<file path="src/rtl/control_circuit_gen2.sv">
// rtl/control_circuit_gen2.sv - instruction sequencer for the register-file/ALU datapath
module control_circuit_gen2 #(
  parameter  int NUM_REG    = 16,
  parameter  int CNT_W      = 16,
  localparam int REG_ADDR_W = $clog2(NUM_REG),
  localparam int IW         = 3 + 2 * REG_ADDR_W
) (
  input  logic                  clk,
  input  logic                  reset,
  input  logic [IW-1:0]         INSTRUCTION,
  input  logic                  Run,
  output logic                  Ready,
  output logic [NUM_REG-1:0]    Rin,
  output logic [NUM_REG-1:0]    Rout,
  output logic                  External_load,
  output logic [REG_ADDR_W-1:0] IMM,
  output logic                  ALU_a_in,
  output logic                  ALU_g_in,
  output logic                  ALU_g_out,
  output logic [2:0]            ALU_mode,
  output logic                  Done,
  output logic                  Error,
  output logic [CNT_W-1:0]      INSTR_COUNT
);

  typedef enum logic [1:0] {S_IDLE, S_T1, S_T2, S_T3} state_t;

  localparam logic [NUM_REG-1:0] ONE_HOT_0 = NUM_REG'(1);

  state_t                  state_q;
  logic [IW-1:0]           instr_q;
  logic [CNT_W-1:0]        cnt_q;

  logic [2:0]              op;
  logic [REG_ADDR_W-1:0]   rx;
  logic [REG_ADDR_W-1:0]   ry;
  logic                    is_alu;
  logic                    is_ill;
  logic                    done_w;
  logic                    ready_w;

  assign op     = instr_q[IW-1 -: 3];
  assign rx     = instr_q[2*REG_ADDR_W-1 -: REG_ADDR_W];
  assign ry     = instr_q[REG_ADDR_W-1:0];
  assign is_alu = (op >= 3'd2) && (op <= 3'd6);
  assign is_ill = (op == 3'd7);
  assign done_w = ((state_q == S_T1) && !is_alu) || (state_q == S_T3);
  assign ready_w = (state_q == S_IDLE) || done_w;

  // A Done cycle doubles as an accept slot, so back-to-back issue needs no IDLE gap.
  always_ff @(posedge clk or negedge reset) begin
    if (!reset) begin
      state_q <= S_IDLE;
      instr_q <= '0;
      cnt_q   <= '0;
    end else begin
      if (done_w) cnt_q <= cnt_q + 1'b1;
      if (Run && ready_w) begin
        instr_q <= INSTRUCTION;
        state_q <= S_T1;
      end else begin
        case (state_q)
          S_T1:    state_q <= is_alu ? S_T2 : S_IDLE;
          S_T2:    state_q <= S_T3;
          default: state_q <= S_IDLE;
        endcase
      end
    end
  end

  always_comb begin
    Rin           = '0;
    Rout          = '0;
    External_load = 1'b0;
    IMM           = '0;
    ALU_a_in      = 1'b0;
    ALU_g_in      = 1'b0;
    ALU_g_out     = 1'b0;
    ALU_mode      = 3'b000;
    Error         = 1'b0;
    if (is_alu && (state_q != S_IDLE)) ALU_mode = op - 3'd2;
    case (state_q)
      S_T1: begin
        if (op == 3'd0) begin
          Rin           = ONE_HOT_0 << rx;
          External_load = 1'b1;
          IMM           = ry;
        end else if (op == 3'd1) begin
          Rout = ONE_HOT_0 << ry;
          Rin  = ONE_HOT_0 << rx;
        end else if (is_alu) begin
          Rout     = ONE_HOT_0 << rx;
          ALU_a_in = 1'b1;
        end else begin
          Error = is_ill;
        end
      end
      S_T2: begin
        Rout     = ONE_HOT_0 << ry;
        ALU_g_in = 1'b1;
      end
      S_T3: begin
        ALU_g_out = 1'b1;
        Rin       = ONE_HOT_0 << rx;
      end
      default: ;
    endcase
  end

  assign Done        = done_w;
  assign Ready       = ready_w;
  assign INSTR_COUNT = cnt_q;

endmodule
</file>
<file path="config.mk">
export PLATFORM = asap7
export DESIGN_NAME = control_circuit_gen2
export DESIGN_NICKNAME = d
export VERILOG_FILES = /design/src/rtl/control_circuit_gen2.sv
export SDC_FILE = /design/constraint.sdc
export NUM_CORES = 1
export LEC_CHECK = 0
export BUFFER_PORTS_ARGS = -buffer_cell BUFx2_ASAP7_75t_R
export CORE_MARGIN = 1
export CORE_UTILIZATION = 55
export CORNER = BC
export CTS_CLUSTER_SIZE = 16
export DETAILED_ROUTE_END_ITERATION = 6
export PLACE_DENSITY = 0.91
export RECOVER_POWER = 50
export SLEW_MARGIN = 5
export SYNTH_ARGS = -nofsm -noshare
export SYNTH_HDL_FRONTEND = slang
export SYNTH_SLANG_ARGS = --single-unit
</file>
<file path="constraint.sdc">
# times in ps, capacitances in fF
create_clock -name clk -period 353 [get_ports clk]
set_input_delay 17.65 -clock clk [delete_from_list [all_inputs] [get_ports clk]]
set_output_delay 17.65 -clock clk [all_outputs]
set_load 0.5 [all_outputs]
</file>
# Word-level counts from Yosys, hierarchy flattened
# Index checks and enable logic that the tools add are counted.
# totals
ff_bits	29
inputBits	14
out_inout_bits	62
elab_cells	49
# classes
n_addsub	2
magnitude_cmp	2
n_eq_ne	5
shifts	2
mux	25
n_reduce_logical	10
# ops
cell	n
16-bit two-way mux	5
16-bit one-hot mux with 2 select lines	2
1-bit by 4-bit << shifter with 16-bit output (first input constant)	2
16-bit by 1-bit adder with 16-bit output (second input constant)	1
1-bit two-way mux	12
4-bit two-way mux	2
2-bit == test (second input constant)	2
1-bit logical AND	4
2-bit two-way mux	2
2-bit one-hot mux with 2 select lines	1
3-bit by 1-bit == test with 1-bit output (second input constant)	1
3-bit == test (second input constant)	1
3-bit by 2-bit >= comparator with 1-bit output (second input constant)	1
3-bit <= comparator (second input constant)	1
3-bit zero test	1
3-bit two-way mux	1
3-bit by 2-bit subtractor with 3-bit output (second input constant)	1
2-bit by 1-bit == test with 1-bit output (second input constant)	1
2-bit zero test	1
1-bit logical OR	2
2-bit nonzero test	1
1-bit zero test	1

# Longest topological paths before layout
# Gate-level depths: netlist (run 1).
# depth
word_depth	8
ltp_mapped	6
mapped_depth_nobuf	4

# Worst setup path after synthesis (run 1)
# Ideal clock, no wire load.
# synth_timing
path_type	reg-to-reg
startpoint	register cnt_q[4], in the netlist INSTR_COUNT[4]
endpoint	register cnt_q[14], in the netlist INSTR_COUNT[14]
setup_time_ps	14.7
arrival_time_ps	167.6
t_required_ps	338.3
setup_slack_ps	170.8
path_stages_with_launch	5
path_buffers	0
synth_period_minus_slack_ps	182.2
path_cell_list	DFFASRHQNx1 OR5x1 OR5x1 OR3x1 XNOR2x2
# synth_via
elab_chain_cells	1
# synth_lines
item	line_no	source
start: declaration	32	logic [CNT_W-1:0] cnt_q;
start signal: assignment	57	if (done_w) cnt_q <= cnt_q + 1'b1;
16-bit by 1-bit adder with 16-bit output	57	
# Every way passes these cells.
# A chain may end at the register's enable or synchronous reset.

# Worst setup path after layout (run 1)
# layout_timing
startpoint	register state_q[0]
endpoint	output Rout[9]
# layout_via
elab_chain_cells	2
elab_cells_between_ends	3
cone_classes	eq/ne: 2; mux: 1
# layout_lines
item	line_no	source
start: declaration	30	state_t state_q;
start signal: assignment	63	S_T1: state_q <= is_alu ? S_T2 : S_IDLE;
2-bit == test / 2-bit by 1-bit == test with 1-bit output (equally long branches)	82	case (state_q)
16-bit one-hot mux with 2 select lines *	82	
end: declaration	14	output logic [NUM_REG-1:0] Rout,
# Mark *: on every way between the ends. The rest lies on a longest branch, timed or not.

==> flow_summary.ini, run 1 <==
[critical_path]
rrSetupSlack_ps = 126
worstReg2RegStart = state_q[0]
worstSetupStartpointType = register
reg2regPathDepth = 4
crit_arrival_ps = 223
criticalPathCategory = register to output pin
reg2reg_to = instr_q[3]
cp_max_fo = 10
cp.required_ps = 335
endpoint_kind = output pin

[grt]
grt_pass1_wl_um = 970
first_global_vias = 2130
grt_max_degree = 30
grt_remaining_overflow = 0
grt_usage_pct = 8.81

[placement]
port-buffer-count = 75
place_ws_ps = 131
gp_congestion = 0.553
post_dp_cell_area_um2 = 35.6
dp_hpwl_um = 491
dp.cells = 358

[floorplan]
start_util_pct = 56.8
core_um2 = 50.0
dieHeight_um = 9.19
io_pins = 76
die_w_um = 9.19
dieArea_um2 = 84.4
rows = 26

[cts]
clockBufferDepth = 2
cts_setup_buffers = 0
cts.clk_slew.worst_paths_ps = 21
cts_resized = 0
cts_tree = built
worstSkewPairLatency_ps = 37
cts_buffers = 5
htreeDepth = 2
cts_root_buffer = BUFx2
cts_sinks = 29
cts_hold_buf = 2

[sta]
timing.final.crit_period_ps = 241
fin_ws_ps = 112
worst_slew_pin_slew_ps = 93.0
fin_tns_setup_ps = 0
finalHoldViolations = 0
finalSetupViolations = 0
skew_ps = 2.57
slew_viol_final = 0
finalCritPeriodShare_pct = 68.3
slew_headroom_pct = 70.9
grt_setup_unrepaired = false
clock.fmax_ghz = 4.15
fin_hold_ws_ps = 0.841

[synthesis]
yosysWarnings = 1
avgSynthCellArea_um2 = 0.133
yosysUniqueCellTypes = 28
synth_seq_cells = 29
ys_dominant_reg_cell = DFFASRHQNx1
postSynthCellCount = 214
seq_area_frac_synth_pct = 38.7
yosys.area.top_type = DFFASRHQNx1
synth_top_area_share_pct = 38.7
syn_area_um2 = 28.4
ys_async_sr_fraction_pct = 100
synth_area_leaders = DFFASRHQNx1 39%, AND2x2 7.4%, AO32x1 5.7%

[min_path]
hp-class = input port to asynchronous set/reset pin

[routing]
post_drt_wl_per_cell_um = 1.67
drc_errors = 0
firstDrtPassIters = 4
vias = 2392
ant_nets = 0
routed_wl_um = 617
viasPerCell = 6.46
drtIter0Drc = 49

[power]
p_leak_nw = 19.5
finalPower_mw = 0.732
peakVddDrop_v = 0.00504
powerDensity_mw_per_mm2 = 19900

[finish]
layout.cells.non_filler = 370
multi_input_area_um2 = 14.9
fillers = 268
final_util_pct = 73.5
final_area_um2 = 36.8
drive_gt1_share_pct = 40.9
antenna_cells = 0
fin_nets = 331
area_delta_synth_final_pct = 29.5
regArea_um2 = 11.0

[flow_run]
cap_violations = 0

[outcome]
outcome = completed
## worst max path at each step
stage / from / endpoint / slack (ps) / cells after the start
floorplan: INSTR_COUNT[4] / INSTR_COUNT[14] / 171 / 4
CTS: state_q[0] / Rout[9] / 112 / 5
global route: state_q[0] / Rout[9] / 104 / 5
detailed placement: state_q[0] / instr_q[4] / 131 / 4
finish: state_q[0] / Rout[9] / 112 / 5
global placement: state_q[0] / instr_q[3] / 134 / 4
## metal layers
| metal | vias up | routed length (µm) | share of wire (%) | global-route usage (%) |
|---|---|---|---|---|
| M1 | 904 | - | - | - |
| M2 | 1237 | 196 | 32 | 17.8 |
| M3 | 208 | 320 | 52 | 18.8 |
| M4 | 43 | 69 | 11 | 2.68 |
| M5 | 0 | 30 | 4.9 | 3.50 |
| M6 | 0 | 0 | 0 | 0 |
| M7 | - | 0 | 0 | 0 |
## flip-flops by register name, summed over array words and instances, names as in the netlist
signal       count
INSTR_COUNT     16
instr_q         11
state_q          2
## critical path, cell delays in order (launching register included)
cell,delay (ps)
DFFASRHQNx1,71
INVx1,21
AND4x1,36
OA211x2,27
AO32x1,19
BUFx2,13
## cell usage after synthesis (6+ instances only)
library cell,count
INVx1,33
DFFASRHQNx1,29
AND2x2,24
AND3x1,16
AO32x1,14
AO21x1,13
OR3x1,10
OR4x1,10
NOR2x1,9
XNOR2x2,8
XNOR2x1,7
BUFx2,6
## where the power goes
group | internal [mW] | switching, mW | leakage, nW
Sequential | 0.166 | 0.0745 | 3.18
Clock | 0.0605 | 0.0426 | 0.718
Combinational | 0.185 | 0.205 | 15.6
Total | 0.411 | 0.322 | 19.5
## area by class of cell
cell class / count / share of cell area (%)
clock buffers: 8 / 2.46
multi-input cells: 140 / 40.5
tie cells: 29 / 3.45
repair buffers: 79 / 15.6
inverters: 33 / 3.92
flip-flops and latches: 29 / 29.9
well taps: 52 / 4.12
## layout by cell type, fill, tap and decap left out, types with 9 or more instances in the layout
cell type and instances:
NOR2x1 9, AND2x2 24, AO32x1 14, OR4x1 10, AO21x1 13, TIEHIx1 29
AND3x1 16, INVx1 33, BUFx2 85, DFFASRHQNx1 29, OR3x1 10
## cell families after synthesis
group | after synthesis | share of synthesized area [%]
AOI/OAI and AO/OA | 39 | 15.2
xor gates and xnor gates | 15 | 8.83
buffers and inverters | 44 | 8.67
DFF | 29 | 38.7
other | 1 | 0.154
and+or+nand+nor | 86 | 28.5
Power figures use the tool's default switching activity.
==> inputs of run 2 (changes only) <==
CORE_UTILIZATION = 47   (was 55)
PLACE_DENSITY = 0.84   (was 0.91)
clock period = 221 ps   (was 353 ps; I/O delays follow)
==> run 2 against run 1 <==
Net effect:
- the flow now finishes with violations (negative setup slack)
- power grew 71%
- routed wire length rose by 7.0%
- die area grew 13%
- cell count grew 7.3%
- worst hold slack better by 5.3 ps
- flip-flop and latch count unchanged
- non-clock buffer count increased by 23
- cell area increased by 6.9%
- core utilization fell by 6.2 points
- sequential share of layout area down 1.9 points
- clock skew grew 1.1 ps
- sequential power is 49% higher
- critical path type unchanged
==> flow_summary.ini, run 2 (same netlist as run 1, synthesis figures left out) <==
[outcome]
outcome = complete, but fails checks
violations = negative setup slack

[sta]
fin_hold_ws_ps = 6.15
finalCritPeriodShare_pct = 100
finalSetupViolations = 3
grt_setup_unrepaired = true
finalHoldViolations = 0
skew_ps = 3.69
clock.fmax_ghz = 4.50
slew_viol_final = 0
slew_headroom_pct = 79.8
worst_slew_pin_slew_ps = 64.8
fin_tns_setup_ps = -1.53
timing.final.crit_period_ps = 222
fin_ws_ps = -1.02

[routing]
vias = 2499
firstDrtPassIters = 4
viasPerCell = 6.29
post_drt_wl_per_cell_um = 1.66
drtIter0Drc = 73
ant_nets = 0
drc_errors = 0
routed_wl_um = 660

[finish]
final_cell_mix = 83 x BUFx2, 33 x INVx1, 29 x DFFASRHQNx1, 29 x TIEHIx1, 25 x BUFx3
area_delta_synth_final_pct = 38.4
layout_commonest_cell = BUFx2
final_area_um2 = 39.3
fin_nets = 354
fillers = 318
antenna_cells = 0
drive_gt1_share_pct = 46.3
largest_reg_flops = 16

[floorplan]
dieHeight_um = 9.78
die_w_um = 9.78
io_pins = 76
start_util_pct = 48.7
dieArea_um2 = 95.6
rows = 28
core_um2 = 58.4

[critical_path]
crit_top_cell = BUFx3
cp_max_fo = 5
setup.worst_path.end = Rout[13]
worstSetupStartpointType = register
reg2regPathDepth = 6
cp.required_ps = 210
criticalPathCategory = register to output pin
endpoint_kind = output pin
critPathLaunch = instr_q[10]
cpPeakStageDelay_ps = 50
rrSetupSlack_ps = 17
cp_cell_sequence = BUFx3, OR3x1, AND4x2, AND3x4, AO32x1, BUFx3
reg2reg_to = INSTR_COUNT[2]
crit_arrival_ps = 211
worstReg2RegStart = instr_q[10]
cpMaxStageDelayCell = DFFASRHQNx1

[cts]
cts_tree = built
cts_root_buffer = BUFx2
worstSkewPairLatency_ps = 37
htreeDepth = 2
cts_sinks = 29
clockBufferDepth = 2
cts.clk_slew.worst_paths_ps = 21
cts_buffers = 5

[power]
finalPower_mw = 1.25
powerDensity_mw_per_mm2 = 31800
peakVddDrop_v = 0.00732
p_leak_nw = 21.7

[grt]
grt_pass1_wl_um = 1030
grt_usage_pct = 8.28
first_global_vias = 2276
grt_remaining_overflow = 0
grt_max_degree = 21

[placement]
dp_hpwl_um = 482
place_ws_ps = 25.3
post_dp_cell_area_um2 = 36.1
gp_congestion = 0.581
port-buffer-count = 75

[min_path]
hp-class = input port to register

[flow_run]
cap_violations = 0
[run 2: final cells by class]
cell class	instances	area, µm²	area share, %
clock buffer	8	0.904	2.30
inverter	33	1.44	3.67
multi-input combinational	140	15.3	38.9
sequential	29	11.0	27.9
tap	56	1.63	4.15
tie	29	1.27	3.22
timing repair buffer	102	7.80	19.8
[run 2: critical path, delay by kind of cell (launching register included)]
kind,cells,cell delay [ps]
compound gates,1,23
buf+inv,2,33
flops,1,50
simple gates,3,68
[run 2: worst min-delay path by stage]
| stage | startpoint | end | slack, ps | depth (start not counted) |
|---|---|---|---|---|
| finish | INSTRUCTION[7] | instr_q[7] | 6 | 4 |
| global route | INSTRUCTION[7] | instr_q[7] | 4 | 4 |
| CTS | INSTRUCTION[7] | instr_q[7] | 5 | 4 |
| detailed placement | reset | INSTR_COUNT[7] | 29 | 1 |
| global placement | reset | INSTR_COUNT[7] | 28 | 1 |
| floorplan | reset | INSTR_COUNT[0] | -6 | 0 |
[run 2: timing repair]
action                     CTS  global route
hold buffers                16             0
gates resized for setup      3            17
setup endpoints to repair   32            27
hold endpoints to repair    41             0
pin swaps                    1            12
setup buffers                6             1
[run 2: per-stage QoR]
step                cells  utilization, %
global route          397            67.4
global placement      366            61.8
floorplan             242               -
CTS                   396            66.5
detailed placement    366            61.8
finish                397            67.4
[run 2: routing by layer]
layer | vias to the layer above | GRT usage, % | routed length (µm)
M3 | 216 | 16.3 | 324
M1 | 950 | - | -
M7 | - | 0 | 0
M2 | 1287 | 17.7 | 224
M6 | 0 | 0 | 0
M4 | 46 | 2.76 | 72
M5 | 0 | 3.89 | 39
[run 2: power breakdown]
part           switching [mW]  internal, mW  leakage, nW  total, mW
Sequential             0.0935         0.264         3.18      0.358
Clock                  0.0673        0.0967        0.718      0.164
Combinational           0.374         0.356         17.8      0.730
==> inputs of run 3 (changes only) <==
CORE_UTILIZATION = 48   (was 47)
CTS_BUF_LIST = BUFx4_ASAP7_75t_R BUFx8_ASAP7_75t_R   (was unset)
PLACE_DENSITY = 0.85   (was 0.84)
==> run 3 against run 2 <==
Net effect:
- the flow still finishes with violations (negative setup slack)
- via count is 0.52% lower
- non-clock buffer count grew 3
- worst hold slack worse by 2.6 ps
- cell area up 0.48%
- critical path type unchanged
- highest routed layer unchanged
==> flow_summary.ini, run 3 (same netlist as run 1, synthesis figures left out) <==
[floorplan]
io_pins = 76
start_util_pct = 49.0
rows = 28
dieHeight_um = 9.69
die_w_um = 9.69
dieArea_um2 = 94.0
core_um2 = 58.0

[critical_path]
worstSetupStartpointType = register
crit_arrival_ps = 216
reg2regPathDepth = 5
endpoint_kind = output pin
rrSetupSlack_ps = 17
reg2reg_to = instr_q[2]
cp_max_fo = 6
worstReg2RegStart = state_q[1]
criticalPathCategory = register to output pin
cp.required_ps = 210

[cts]
cts_sinks = 29
clockBufferDepth = 2
cts.clk_slew.worst_paths_ps = 15
cts_root_buffer = BUFx4
cts_tree = built
worstSkewPairLatency_ps = 40
cts_buffers = 5
htreeDepth = 2

[routing]
vias = 2486
routed_wl_um = 650
firstDrtPassIters = 4
wl_m2_um = 237
wl_m3_um = 320
ant_nets = 0
drc_errors = 0
drtIter0Drc = 32
dr_wl_m4_um = 62
viasPerCell = 6.23
post_drt_wl_per_cell_um = 1.63

[sta]
grt_setup_unrepaired = true
slew_viol_final = 0
timing.final.crit_period_ps = 227
clock.fmax_ghz = 4.41
skew_ps = 2.67
worst_slew_pin_slew_ps = 91.1
finalSetupViolations = 28
fin_ws_ps = -5.82
finalHoldViolations = 0
finalCritPeriodShare_pct = 103
slew_headroom_pct = 71.5

[min_path]
worstHoldPathCells = 4
hp-start = INSTRUCTION[6]
hold-path-endpoint = instr_q[6]
hp-class = input port to register

[power]
pwr-share-clk_pct = 10.0
p_leak_nw = 21.9
peakVddDrop_v = 0.00832
pwr-share-seq_pct = 28.8
comb_power_share_pct = 61.2
switching_power_mw = 0.545
switching_share_pct = 43.3
power.internal_mw = 0.712
powerDensity_mw_per_mm2 = 31800

[finish]
final_util_pct = 68.2
drive_gt1_share_pct = 47.5
largest_reg_flops = 16
layout_commonest_cell = BUFx2
regArea_um2 = 11.0
fillers = 315
fin_nets = 357
area_delta_synth_final_pct = 39.1
multi_input_area_um2 = 15.4
final_cell_mix = 74 x BUFx2, 33 x INVx1, 31 x BUFx3
antenna_cells = 0
final_area_um2 = 39.5

[outcome]
outcome = complete, but fails checks
violations = negative setup slack

[flow_run]
cap_violations = 0

[placement]
post_dp_cell_area_um2 = 36.1
place_ws_ps = 18.8
port-buffer-count = 75
gp_congestion = 0.566
dp_hpwl_um = 485

[grt]
grt_max_degree = 30
grt_usage_pct = 8.51
first_global_vias = 2371
grt_remaining_overflow = 0
grt_pass1_wl_um = 1060
-- run 3: cell count changes in the layout (fill, tap and decap cells not counted), sizes merged --
cell,previous run,this run
INV,33,35
-- run 3: power by group through the flow --
stage	clock network, mW	logic, mW	registers [mW]
2_1_floorplan	0	0.558	0.338
3_3_place_gp	0	0.648	0.378
3_5_place_dp	0	0.656	0.381
4_1_cts	0.127	0.751	0.358
5_1_grt	0.134	0.805	0.367
6_report	0.126	0.770	0.362
-- run 3: final cells by class --
type                       instances  area share (%)
clock buffer                       5            1.29
multi-input combinational        140            39.1
tap                               56            4.13
tie                               29            3.21
clock inverter                     2           0.332
sequential                        29            27.8
inverter                          33            3.65
timing repair buffer             105            20.5
-- run 3: metal layers --
metal | GRT usage (%) | share of wire (%)
M6 | 0 | 0
M5 | 3.78 | 4.6
M4 | 2.53 | 9.5
M3 | 17.1 | 49
M2 | 18.2 | 36
M7 | 0 | 0
-- run 3: repair_timing --
action                                 4_1_cts  5_1_grt
setup endpoints to repair                   32       32
pin swaps                                    1        3
endpoints found under the hold margin       41        0
hold buffers                                14        0
gates resized for setup                     10       13
gates cloned                                 0        0
setup buffers                               12        0
-- run 3: worst max-delay path, cell delays in order (launching register included) --
cell	delay, ps
DFFASRHQNx1	56
NAND2x1	24
AND4x2	37
AND3x4	23
AO32x1	19
BUFx3	13
-- run 3: worst max-delay path by stage --
| stage | start | to | slack (ps) | cells after the start |
|---|---|---|---|---|
| detailed placement | state_q[1] | instr_q[2] | 19 | 4 |
| global route | instr_q[9] | Rout[14] | -12 | 5 |
| global placement | state_q[1] | instr_q[6] | 22 | 4 |
| floorplan | INSTR_COUNT[4] | INSTR_COUNT[14] | 39 | 4 |
| CTS | instr_q[9] | Rout[15] | -4 | 5 |
| finish | instr_q[9] | Rout[14] | -6 | 5 |
-- run 3: stage by stage --
stage	TNS, ps	hold WS (ps)	cells	power, mW
floorplan	0	-5.85	242	0.896
global placement	0	27.9	366	1.03
detailed placement	0	28.1	366	1.04
CTS	-31.7	3.01	399	1.24
global route	-296	2.88	399	1.31
finish	-83.3	3.58	399	1.26
